File: src/rtl/joy_poll_sched.sv
// joy_poll_sched: shares one 40-bit SPI transaction engine between two
// joystick modules. Each poll round selects player 1 then player 2, runs one
// transfer per player, unpacks X/Y/buttons into per-player registers and ends
// with a one-cycle upd_strobe that the cursor updaters use as their tick.
//
// Handshake: spi_start is a one-cycle request issued only while exactly one
// ss_n bit is low; spi_done is a one-cycle completion pulse with spi_rx valid
// in the same cycle, and it is honoured only in WAIT (ignored elsewhere).
//
// Select timing: ss_n is a registered output, so it drops one cycle after the
// FSM enters SEL. SEL therefore lasts SETUP_CYC+1 cycles, which keeps ss_n low
// for exactly SETUP_CYC cycles before spi_start and puts the first spi_start
// SETUP_CYC+2 cycles after the poll tick.
module joy_poll_sched #(
    parameter int unsigned POLL_DIV  = 1000000,
    parameter int unsigned SETUP_CYC = 1500,
    parameter int unsigned GAP_CYC   = 1000,
    parameter int unsigned TIMEOUT   = 65535
) (
    input  logic        clk,
    input  logic        clr,
    input  logic        en,
    output logic        spi_start,
    input  logic        spi_done,
    input  logic [39:0] spi_rx,
    output logic [1:0]  ss_n,
    output logic [9:0]  joy1_x,
    output logic [9:0]  joy1_y,
    output logic [9:0]  joy2_x,
    output logic [9:0]  joy2_y,
    output logic [2:0]  btn1,
    output logic [2:0]  btn2,
    output logic        upd_strobe,
    output logic [1:0]  err,
    output logic        ovr
);

    localparam logic [23:0] POLL_LAST  = 24'(POLL_DIV - 1);
    localparam logic [15:0] SETUP_LAST = 16'(SETUP_CYC);
    localparam logic [15:0] GAP_LAST   = 16'(GAP_CYC - 1);
    localparam logic [15:0] WAIT_LAST  = 16'(TIMEOUT - 1);
    localparam logic [9:0]  CENTRE     = 10'd512;

    typedef enum logic [2:0] {
        S_IDLE,
        S_SEL,
        S_START,
        S_WAIT,
        S_LATCH,
        S_GAP,
        S_UPD
    } state_t;

    state_t      state;
    logic [23:0] poll_cnt;
    logic        tick;
    logic        idx;
    logic [15:0] dly;
    logic [9:0]  cap_x;
    logic [9:0]  cap_y;
    logic [2:0]  cap_b;

    // Bytes of the frame that carry no joystick information.
    logic unused_rx;
    assign unused_rx = ^{spi_rx[31:26], spi_rx[15:10], spi_rx[7:3]};

    assign tick = (poll_cnt == POLL_LAST);

    // Free-running poll period counter; runs whether or not polling is enabled.
    always_ff @(posedge clk or posedge clr) begin
        if (clr) begin
            poll_cnt <= '0;
        end else if (tick) begin
            poll_cnt <= '0;
        end else begin
            poll_cnt <= poll_cnt + 24'd1;
        end
    end

    // Round sequencer: select, start, wait, latch, gap per player, then strobe.
    always_ff @(posedge clk or posedge clr) begin
        if (clr) begin
            state      <= S_IDLE;
            idx        <= 1'b0;
            dly        <= '0;
            ss_n       <= 2'b11;
            spi_start  <= 1'b0;
            upd_strobe <= 1'b0;
            err        <= 2'b00;
            ovr        <= 1'b0;
            cap_x      <= '0;
            cap_y      <= '0;
            cap_b      <= '0;
            joy1_x     <= CENTRE;
            joy1_y     <= CENTRE;
            joy2_x     <= CENTRE;
            joy2_y     <= CENTRE;
            btn1       <= 3'd0;
            btn2       <= 3'd0;
        end else begin
            // A tick that cannot start a round is lost; remember that it happened.
            if (tick && en && (state != S_IDLE)) begin
                ovr <= 1'b1;
            end

            case (state)
                S_IDLE: begin
                    if (tick && en) begin
                        idx   <= 1'b0;
                        dly   <= '0;
                        state <= S_SEL;
                    end
                end

                S_SEL: begin
                    ss_n <= idx ? 2'b01 : 2'b10;
                    if (dly == SETUP_LAST) begin
                        dly       <= '0;
                        spi_start <= 1'b1;
                        state     <= S_START;
                    end else begin
                        dly <= dly + 16'd1;
                    end
                end

                S_START: begin
                    spi_start <= 1'b0;
                    state     <= S_WAIT;
                end

                S_WAIT: begin
                    // Completion takes priority over the timeout on the same cycle.
                    if (spi_done) begin
                        cap_x <= {spi_rx[25:24], spi_rx[39:32]};
                        cap_y <= {spi_rx[9:8], spi_rx[23:16]};
                        cap_b <= spi_rx[2:0];
                        state <= S_LATCH;
                    end else if (dly == WAIT_LAST) begin
                        err[idx] <= 1'b1;
                        ss_n     <= 2'b11;
                        dly      <= '0;
                        state    <= S_GAP;
                    end else begin
                        dly <= dly + 16'd1;
                    end
                end

                S_LATCH: begin
                    if (!idx) begin
                        joy1_x <= cap_x;
                        joy1_y <= cap_y;
                        btn1   <= cap_b;
                    end else begin
                        joy2_x <= cap_x;
                        joy2_y <= cap_y;
                        btn2   <= cap_b;
                    end
                    ss_n  <= 2'b11;
                    dly   <= '0;
                    state <= S_GAP;
                end

                S_GAP: begin
                    if (dly == GAP_LAST) begin
                        dly <= '0;
                        if (!idx) begin
                            idx   <= 1'b1;
                            state <= S_SEL;
                        end else begin
                            upd_strobe <= 1'b1;
                            state      <= S_UPD;
                        end
                    end else begin
                        dly <= dly + 16'd1;
                    end
                end

                S_UPD: begin
                    upd_strobe <= 1'b0;
                    state      <= S_IDLE;
                end

                default: begin
                    state <= S_IDLE;
                end
            endcase
        end
    end

endmodule

File: config.mk
export PLATFORM = ihp-sg13g2
export DESIGN_NAME = joy_poll_sched
export DESIGN_NICKNAME = d
export VERILOG_FILES = /design/src/rtl/joy_poll_sched.sv
export SDC_FILE = /design/constraint.sdc
export NUM_CORES = 1
export LEC_CHECK = 0
export BUFFER_PORTS_ARGS = -buffer_cell sg13g2_buf_2
export CAP_MARGIN = 10
export CELL_PAD_IN_SITES_DETAIL_PLACEMENT = 0
export CELL_PAD_IN_SITES_GLOBAL_PLACEMENT = 1
export CORE_MARGIN = 22
export CORE_UTILIZATION = 46
export CTS_BUF_LIST = sg13g2_buf_16
export DETAILED_ROUTE_END_ITERATION = 12
export PLACE_DENSITY_LB_ADDON = 0.05
export SYNTH_ARGS = -nofsm -noshare
export SYNTH_HDL_FRONTEND = slang
export SYNTH_SLANG_ARGS = --single-unit
File: constraint.sdc
create_clock -name clk -period 3.65 [get_ports clk]
set_input_delay 0.73 -clock clk [delete_from_list [all_inputs] [get_ports clk]]
set_output_delay 0.73 -clock clk [all_outputs]
set_load 0.01 [all_outputs]
==> flow_summary.toml, run 1 <==
[run_status]
run_status = "finished with violations"
failing_checks = "fanout limit"

[die]
die_y_um = 190
tapcell.inserted = 0
design.portCount = 97
coreArea_um2 = 20900
initial_core_util_pct = 46.8
fp-row-count = 38
dieWidth_um = 190
design.die.area_um2 = 36000

[cells_and_area]
n_antenna_cell = 0
final_cell_area_um2 = 12800
post_route_cells_drive_above_1_share_pct = 21.8
final-seq-area_um2 = 5880
final.fill_count = 1003
area_growth_syn_to_layout_pct = 30.7
multiInputGateArea_um2 = 3550
final_net_count = 649

[worst_setup_path]
critical_path.endpoint_type = "async pin"
type_of_the_setup_path_with_the_least_slack = "primary input to async pin"
worst-endpoint-required_ps = 3750
critPathArrivalTime_ps = 1780
critical_path_peak_fanout = 8
critical_path.startpoint = "clr"
startpoint_type = "primary input"
worstReg2RegStart = "state[0]"

[synthesis]
synth-compound-area-share_pct = 5.77
netlist_area_before_placement_um2 = 9780
synth_seq_area_share_pct = 60.1
synth-xor-area-share_pct = 3.56
mean_instance_size_in_the_synthesized_netlist_um2 = 20.9
synthTopCellsByArea = "sg13g2_dfrbpq_1, sg13g2_mux2_1, sg13g2_xnor2_1"
synthMuxAreaShare_pct = 12.1
ys_seq_elements = 120
ys.warnings.count = 1
main_combinational_cell_family_by_area_after_synthesis = "simple AND/OR/NAND/NOR gates"
synth_simple_gate_area_share_pct = 14.9
synth_top_area_cell = "sg13g2_dfrbpq_1"
synthCells = 467
synthesis.nets = 511
synth_cell_type_count = 33
yosysTopAreaCellShare_pct = 60.1

[sta]
min_period_over_period_pct = 46.2
rsz0062_at_grt = "no"
hold_viol = 0
tightest_slew_ps = 455
final.setup_skew_ps = 7.11
final-max-slew-violation-count = 0
max-slew-margin-rel_pct = 81.8
timing.final.crit_period_ps = 1680
final-setup-viol-count = 0
tns_ps = 0
fmax_mhz = 593
final.setup.worst_slack_ps = 1970
fanout_violations = 1

[flow_run]
cap_violations = 0

[clock_tree]
tritoncts = "done"
h-tree-depth = 5
cts-buffers-inserted = 49
clock_sinks = 120
clock_tree.buffer_depth = 3
postCtsHoldBufs = 0
cts_root_buffer = "sg13g2_buf_16"
post_cts_resized = 0
worst_skew_pair.late_latency_ps = 280
post-cts-setup-buffer-count = 0
clk_transition_reported_paths_ps = 20

[placement]
buffer_ports.inserted = 79
place_worst_setup_slack_ps = 1670
globalplace.congestion = 0.546
dp_hpwl_um = 12800
placed_cell_area_um2 = 10500

[global_route]
antenna_found_initial = 0
grt_pass1_vias = 4120
grt_use_total_pct = 6.71
global_route_wire_length_before_repair_um = 27700
grt-ovfl-total = 0
largest_net_degree_at_the_start_of_global_routing = 17

[pwr]
power_leakage_uw = 0.622
fin_total_pwr_uw = 4400
sequentialPowerShare_pct = 40.7
clockPowerShare_pct = 58.4
power.density_cell_area_nw_per_um2 = 344
ir_drop_v = 0.00532
p_switching_uw = 653
power.switching_fraction_pct = 14.8
internal-power_uw = 3750
combinationalPowerShare_pct = 0.9

[drt]
drt_first_iter_violations = 159
drt.antenna.violating_nets = 0
vias_per_cell = 6.17
via_count = 3768
totalWireLength_um = 17600
drc = 0
wl_per_cell_um = 28.8
drt_pre_antenna_iters = 4

[min_path]
worst_hold_path_type = "register to register"
hold_path_startpoint = "err[0]"
logic make-up after synthesis:
logic type / count (synthesis)
xor+xnor: 24
mux: 65
buf+inv: 48
compound gates: 57
flops: 120
simple gates: 153
path summary, 6_finish.rpt:
path / cells past startpoint / slack, ps / endpoint
max in group clk: 8 / 2000 / dly[10]
hold / removal: 1 / 280 / err[0]
hold reg to reg: 1 / 280 / err[0]
setup / recovery: 6 / 1970 / joy1_x[4]
min in group asynchronous: 2 / 730 / upd_strobe
setup reg to reg: 5 / 2010 / joy1_y[2]
state kept, by name, summed over array words and instances (netlist names):
| signal | flops |
|---|---|
| ss_n | 2 |
| btn2 | 3 |
| upd_strobe | 1 |
| idx | 1 |
| cap_b | 3 |
| dly | 16 |
| cap_x | 10 |
| cap_y | 10 |
| ovr | 1 |
| spi_start | 1 |
| btn1 | 3 |
| err | 2 |
| joy2_x | 10 |
| state | 3 |
| poll_cnt | 24 |
| joy1_y | 10 |
| joy1_x | 10 |
| joy2_y | 10 |
power by group through the flow:
stage,registers [uW],logic [uW],clock network (uW)
4_1_cts,1790,42.3,2590
3_3_place_gp,1800,40.8,0
3_5_place_dp,1800,41.7,0
6_report,1790,41.4,2570
5_1_grt,1790,45.6,2660
2_1_floorplan,1810,21.1,0
area by class of cell:
class | instances | share of cell area [%]
clock buffers | 49 | 17.4
flip-flops and latches | 120 | 46.0
multi-input cells | 299 | 27.8
repair buffers | 113 | 7.54
clock inverters | 8 | 0.341
inverters | 22 | 0.937
per-stage QoR:
step                      hold slack [ps]  cells  util [%]
after detailed placement              276    554      50.3
after global placement                269    554      50.3
final                                 282    611      61.2
after global routing                  279    611      61.2
after floorplan                       259    467         -
after CTS                             279    611      61.2
synth_stat cells, drive strengths merged:
master / instances
a221oi: 1
or2: 4
nand3: 16
o21ai: 29
inv: 22
nand2: 34
nor4: 15
and2: 9
or4: 4
nor2b: 5
mux2: 65
and4: 4
buf: 26
a21o: 10
a21oi: 17
nand3b: 6
nand4: 12
nor3: 6
xor2: 5
nand2b: 7
and3: 3
nor2: 22
dfrbpq: 120
or3: 6
xnor2: 19
worst max-delay path: stages:
cell          delay [ps]
sg13g2_buf_2          60
sg13g2_inv_1         100
sg13g2_buf_1         180
sg13g2_buf_1         210
sg13g2_buf_1         240
sg13g2_buf_1         270
metal layers:
layer / global-route usage [%] / part of all wire [%] / vias up / wire length, um
Metal1: - / - / 2013 / -
Metal2: 15.9 / 51 / 1731 / 9030
Metal3: 11.4 / 48 / 24 / 8490
Metal4: 0 / 0.43 / 0 / 75
Metal5: 0 / 0 / - / 0
cell usage in the layout (no fill, tap or decap), types with 19 or more instances in the layout:
master and n:
sg13g2_inv_1 30, sg13g2_buf_1 34, sg13g2_buf_16 49, sg13g2_nor2_1 21, sg13g2_nand2_1 34, sg13g2_buf_2 79, sg13g2_mux2_1 65, sg13g2_dfrbpq_1 120
sg13g2_xnor2_1 19, sg13g2_o21ai_1 29
Note: power is estimated with default switching activity, not from simulation.
==> inputs of run 2 (changes only) <==
clock period = 1.7 ns   (was 3.65 ns; I/O delays follow)
==> run 2 against run 1 <==
  * Hold slack worse by 35 ps
  * Register-to-register slack worse by 1800 ps
  * Sequential power rose by 120%
  * Flip-flop and latch count did not move
  * Final area is 0.89% higher
  * Clock skew down 1.9 ps
  * Largest power group unchanged
  * Via count up 3.1%
  * Global-route usage up 0.21 points
  * Die area stayed put
  * Non-clock buffer count rose by 12
  * The run still ends with fanout limit unresolved
==> flow_summary.toml, run 2 (synthesis gave the netlist of run 1 again) <==
[drt]
routed-wl-metal3_um = 8710
metal2Wirelength_um = 9040
drt_first_iter_violations = 178
drc = 0
wl_per_cell_um = 28.7
drt.antenna.violating_nets = 0
vias_per_cell = 6.24
detailed_routed_wire_length_on_metal4_um = 101
totalWireLength_um = 17900
drt_pre_antenna_iters = 4
via_count = 3886

[placement]
dp_hpwl_um = 12800
buffer_ports.inserted = 79
place_worst_setup_slack_ps = 166
globalplace.congestion = 0.544
numPlacedInstances = 564

[run_status]
run_status = "finished with violations"
failing_checks = "fanout limit"

[clock_tree]
clk_transition_reported_paths_ps = 20
clock_tree.buffer_depth = 3
clock_sinks = 120
cts_root_buffer = "sg13g2_buf_16"
h-tree-depth = 5
worst_skew_pair.late_latency_ps = 280
postCtsHoldBufs = 0
tritoncts = "done"
cts-buffers-inserted = 49

[pwr]
p_switching_uw = 1410
sequentialPowerShare_pct = 40.7
power_leakage_uw = 0.613
fin_total_pwr_uw = 9450
power.switching_fraction_pct = 14.9
ir_drop_v = 0.00793
internal-power_uw = 8050
clockPowerShare_pct = 58.3
power.density_cell_area_nw_per_um2 = 733
combinationalPowerShare_pct = 1.0

[sta]
hold_viol = 0
timing.final.crit_period_ps = 1520
rsz0062_at_grt = "no"
fmax_mhz = 658
tightest_slew_ps = 413
final-max-slew-violation-count = 0
final.setup.worst_slack_ps = 180
final-setup-viol-count = 0
tns_ps = 0
fanout_violations = 1
final.setup_skew_ps = 5.24
max-slew-margin-rel_pct = 83.5
min_period_over_period_pct = 89.4

[worst_setup_path]
startpoint_type = "register"
critical_path.endpoint_type = "register"
critPathArrivalTime_ps = 1680
worst-endpoint-required_ps = 1860
worstReg2RegStart = "poll_cnt[17]"
type_of_the_setup_path_with_the_least_slack = "register to register"
critical_path_peak_fanout = 6
critical_path.startpoint = "poll_cnt[17]"

[global_route]
grt_use_total_pct = 6.92
grt_pass1_vias = 4178
largest_net_degree_at_the_start_of_global_routing = 17
global_route_wire_length_before_repair_um = 28400
antenna_found_initial = 0
grt-ovfl-total = 0

[cells_and_area]
final.fill_count = 1017
layoutNonFillerInstCount = 623
largest_registers = "poll_cnt: 24 flops, dly: 16 flops"
post_route_cells_drive_above_1_share_pct = 22.3
final_common_cell = "sg13g2_dfrbpq_1"
max_flop_register = "poll_cnt"
number_of_flip_flops_under_the_largest_register_name = 24
final_net_count = 661
area_growth_syn_to_layout_pct = 31.8
n_antenna_cell = 0
final_cell_mix = "sg13g2_dfrbpq_1, sg13g2_buf_2, sg13g2_mux2_1"

[die]
coreArea_um2 = 20900
fp-row-count = 38
dieWidth_um = 190
initial_core_util_pct = 46.8
tapcell.inserted = 0
design.die.area_um2 = 36000
die_y_um = 190
design.portCount = 97

[min_path]
worst_hold_path_type = "primary input to register"
hold_path_startpoint = "spi_rx[0]"

[flow_run]
cap_violations = 0
## run 2: changes by cell type in the layout (fill, tap and decap cells not counted)
cell / delta
sg13g2_inv_1: -1
sg13g2_buf_4: +3
sg13g2_inv_2: +1
sg13g2_buf_2: +2
sg13g2_buf_1: +7
## run 2: area by class of cell
cell class	count	area [um2]	area share, %
clock inverter	8	43.5	0.338
clock buffer	49	2220	17.2
multi-input combinational	299	3550	27.5
timing repair buffer	125	1080	8.35
sequential	120	5880	45.6
inverter	22	122	0.943
## run 2: power groups by stage
stage	Clock (uW)	Sequential, uW	Combinational [uW]
finish	5520	3850	91.3
global route	5720	3850	101
CTS	5560	3850	93.1
detailed placement	0	3870	91.8
global placement	0	3870	90.8
floorplan	0	3870	45.2
## run 2: critical path: stages (launching register included)
cell	delay, ps
sg13g2_dfrbpq_1	210
sg13g2_nand4_1	200
sg13g2_buf_1	120
sg13g2_or4_1	210
sg13g2_nor4_1	250
sg13g2_or3_1	240
sg13g2_or4_1	120
sg13g2_nand2_1	50
## run 2: metrics by stage
stage / area (um2) / hold slack (ps) / util, %
5_1_grt: 12900 / 222 / 61.7
3_3_place_gp: 10600 / 270 / 50.8
6_report: 12900 / 247 / 61.7
2_1_floorplan: 9780 / 259 / -
4_1_cts: 12900 / 215 / 61.6
3_5_place_dp: 10600 / 275 / 50.8
## run 2: final timing paths
path | end | cells past startpoint | slack, ps
max in group asynchronous | dly[6] | 4 | 820
setup / recovery | dly[15] | 7 | 180
min in group asynchronous | cap_x[4] | 3 | 430
setup reg to reg | dly[15] | 7 | 180
hold reg to reg | poll_cnt[3] | 1 | 280
hold / removal | cap_b[0] | 2 | 250
## run 2: what timing repair did
action / 4_1_cts / 5_1_grt
setup buffers: 0 / 2
gates resized for setup: 0 / 0
setup endpoints to repair: 0 / 4
endpoints found under the hold margin: 0 / 0
## run 2: per-layer routing
layer	track usage, %	up-vias
Metal4	0	2
Metal1	-	2038
Metal2	16.5	1820
Metal3	11.7	26
Metal5	0	-
==> inputs of run 3 (changes only) <==
BUFFER_PORTS_ARGS = not set   (was -buffer_cell sg13g2_buf_2)
CORE_UTILIZATION = 45   (was 46)
DONT_BUFFER_PORTS = 1   (was not set)
==> run 3 against run 2 <==
  * The run still ends with fanout limit unresolved
  * Critical path depth grew 1
  * Via count down 8.2%
  * Utilization shrank 3.9 points
  * First-iteration DRC count down 37%
  * Fmax about the same
  * Routed wire length fell by 2.5%
  * Largest cell class unchanged
==> flow_summary.toml, run 3 (synthesis gave the netlist of run 1 again) <==
[run_status]
run_status = "finished with violations"
failing_checks = "fanout limit"

[drt]
totalWireLength_um = 17400
via_count = 3569
vias_per_cell = 6.51
drt.antenna.violating_nets = 0
drc = 0
drt_pre_antenna_iters = 4
wl_per_cell_um = 31.8
drt_first_iter_violations = 113

[sta]
tns_ps = 0
fmax_mhz = 658
final.setup.worst_slack_ps = 181
max-slew-margin-rel_pct = 84.9
final-setup-viol-count = 0
worst_hold_slack_ps = 184
final-max-slew-violation-count = 0
rsz0062_at_grt = "no"
tightest_slew_ps = 379
fanout_violations = 1
hold_viol = 0
final.setup_skew_ps = 9.29
min_period_over_period_pct = 89.4
timing.final.crit_period_ps = 1520

[clock_tree]
h-tree-depth = 5
clock_sinks = 120
clock_tree.buffer_depth = 3
postCtsHoldBufs = 0
cts-buffers-inserted = 49
worst_skew_pair.late_latency_ps = 280
clk_transition_reported_paths_ps = 20
cts_root_buffer = "sg13g2_buf_16"
tritoncts = "done"

[pwr]
sequentialPowerShare_pct = 40.9
fin_total_pwr_uw = 9420
power.switching_fraction_pct = 14.7
power.density_cell_area_nw_per_um2 = 772
internal-power_uw = 8030
power_leakage_uw = 0.672
p_switching_uw = 1380
clockPowerShare_pct = 58.4
ir_drop_v = 0.0127
combinationalPowerShare_pct = 0.7

[cells_and_area]
post_route_cells_drive_above_1_share_pct = 11.3
final_common_cell = "sg13g2_dfrbpq_1"
max_flop_register = "poll_cnt"
largest_registers = "poll_cnt: 24 flops, dly: 16 flops"
area_growth_syn_to_layout_pct = 24.8
final_net_count = 586
n_antenna_cell = 0
final_cell_mix = "sg13g2_dfrbpq_1, sg13g2_mux2_1, sg13g2_buf_16"
number_of_flip_flops_under_the_largest_register_name = 24
layoutNonFillerInstCount = 548

[die]
dieWidth_um = 191
initial_core_util_pct = 46.4
tapcell.inserted = 0
design.die.area_um2 = 36600
coreArea_um2 = 21100
fp-row-count = 38
die_y_um = 191
design.portCount = 97

[worst_setup_path]
critPathArrivalTime_ps = 1680
worst-endpoint-required_ps = 1860
critical_path.endpoint_type = "register"
startpoint_type = "register"
r2r.worst_path.cells = 8
type_of_the_setup_path_with_the_least_slack = "register to register"
critical_path_peak_fanout = 8

[flow_run]
cap_violations = 0

[placement]
globalplace.congestion = 0.516
dp_hpwl_um = 12800
place_worst_setup_slack_ps = 143
numPlacedInstances = 489
buffer_ports.inserted = 0

[min_path]
min_delay_path_depth = 2
worst_hold_path_type = "primary input to register"

[global_route]
largest_net_degree_at_the_start_of_global_routing = 17
grt_pass1_vias = 3863
antenna_found_initial = 0
global_route_wire_length_before_repair_um = 27100
grt_use_total_pct = 6.54
grt-ovfl-total = 0
-- run 3: changes by cell type in the layout (fill, tap and decap cells not counted), sizes merged --
cell	previous run	this run
buf	174	99
-- run 3: layer usage --
metal	GRT usage, %	part of all wire [%]	wire length [um]	up-vias
Metal5	0	0.040	7	-
Metal4	0	0.58	101	2
Metal3	10.7	47	8140	24
Metal2	16.1	53	9170	1652
Metal1	-	-	-	1891
-- run 3: worst paths after layout --
kind / to / slack [ps] / from
setup / recovery: dly[10] / 180 / poll_cnt[17]
hold / removal: ovr / 180 / en
setup reg to reg: dly[10] / 180 / poll_cnt[17]
hold reg to reg: joy1_y[9] / 280 / cap_y[9]
max in group asynchronous: cap_y[9] / 940 / clr
min in group asynchronous: joy1_x[1] / 370 / clr
-- run 3: area by class of cell --
cell class / instances / area, um2
clock inverter: 8 / 43.5
timing repair buffer: 50 / 386
inverter: 22 / 122
sequential: 120 / 5880
fill: 1005 / 8890
clock buffer: 49 / 2220
multi-input combinational: 299 / 3550
-- run 3: critical path, stage by stage (launching register included) --
cell             delay, ps
sg13g2_dfrbpq_1        210
sg13g2_nand4_1         130
sg13g2_buf_2           110
sg13g2_nor4_1          160
sg13g2_and4_1          260
sg13g2_nor2_1           80
sg13g2_buf_1           180
sg13g2_nor4_1          180
sg13g2_a21o_1          100
-- run 3: repair_timing --
| item | CTS | global route |
|---|---|---|
| resized for setup | 0 | 0 |
| setup buffers | 0 | 2 |
| setup endpoints to repair | 0 | 9 |
-- run 3: stage by stage --
| step | instance area [um2] | util, % |
|---|---|---|
| 3_5_place_dp | 9920 | 47.0 |
| 5_1_grt | 12200 | 57.8 |
| 3_3_place_gp | 9920 | 47.0 |
| 4_1_cts | 12200 | 57.8 |
| 6_report | 12200 | 57.8 |
| 2_1_floorplan | 9780 | - |
-- run 3: power groups by stage --
stage	sequential [uW]	clock, uW	combinational, uW
after CTS	3850	5550	69.6
final	3850	5500	67.8
after global routing	3850	5690	76.8
after floorplan	3870	0	45.2
after global placement	3870	0	68.2
after detailed placement	3870	0	68.7
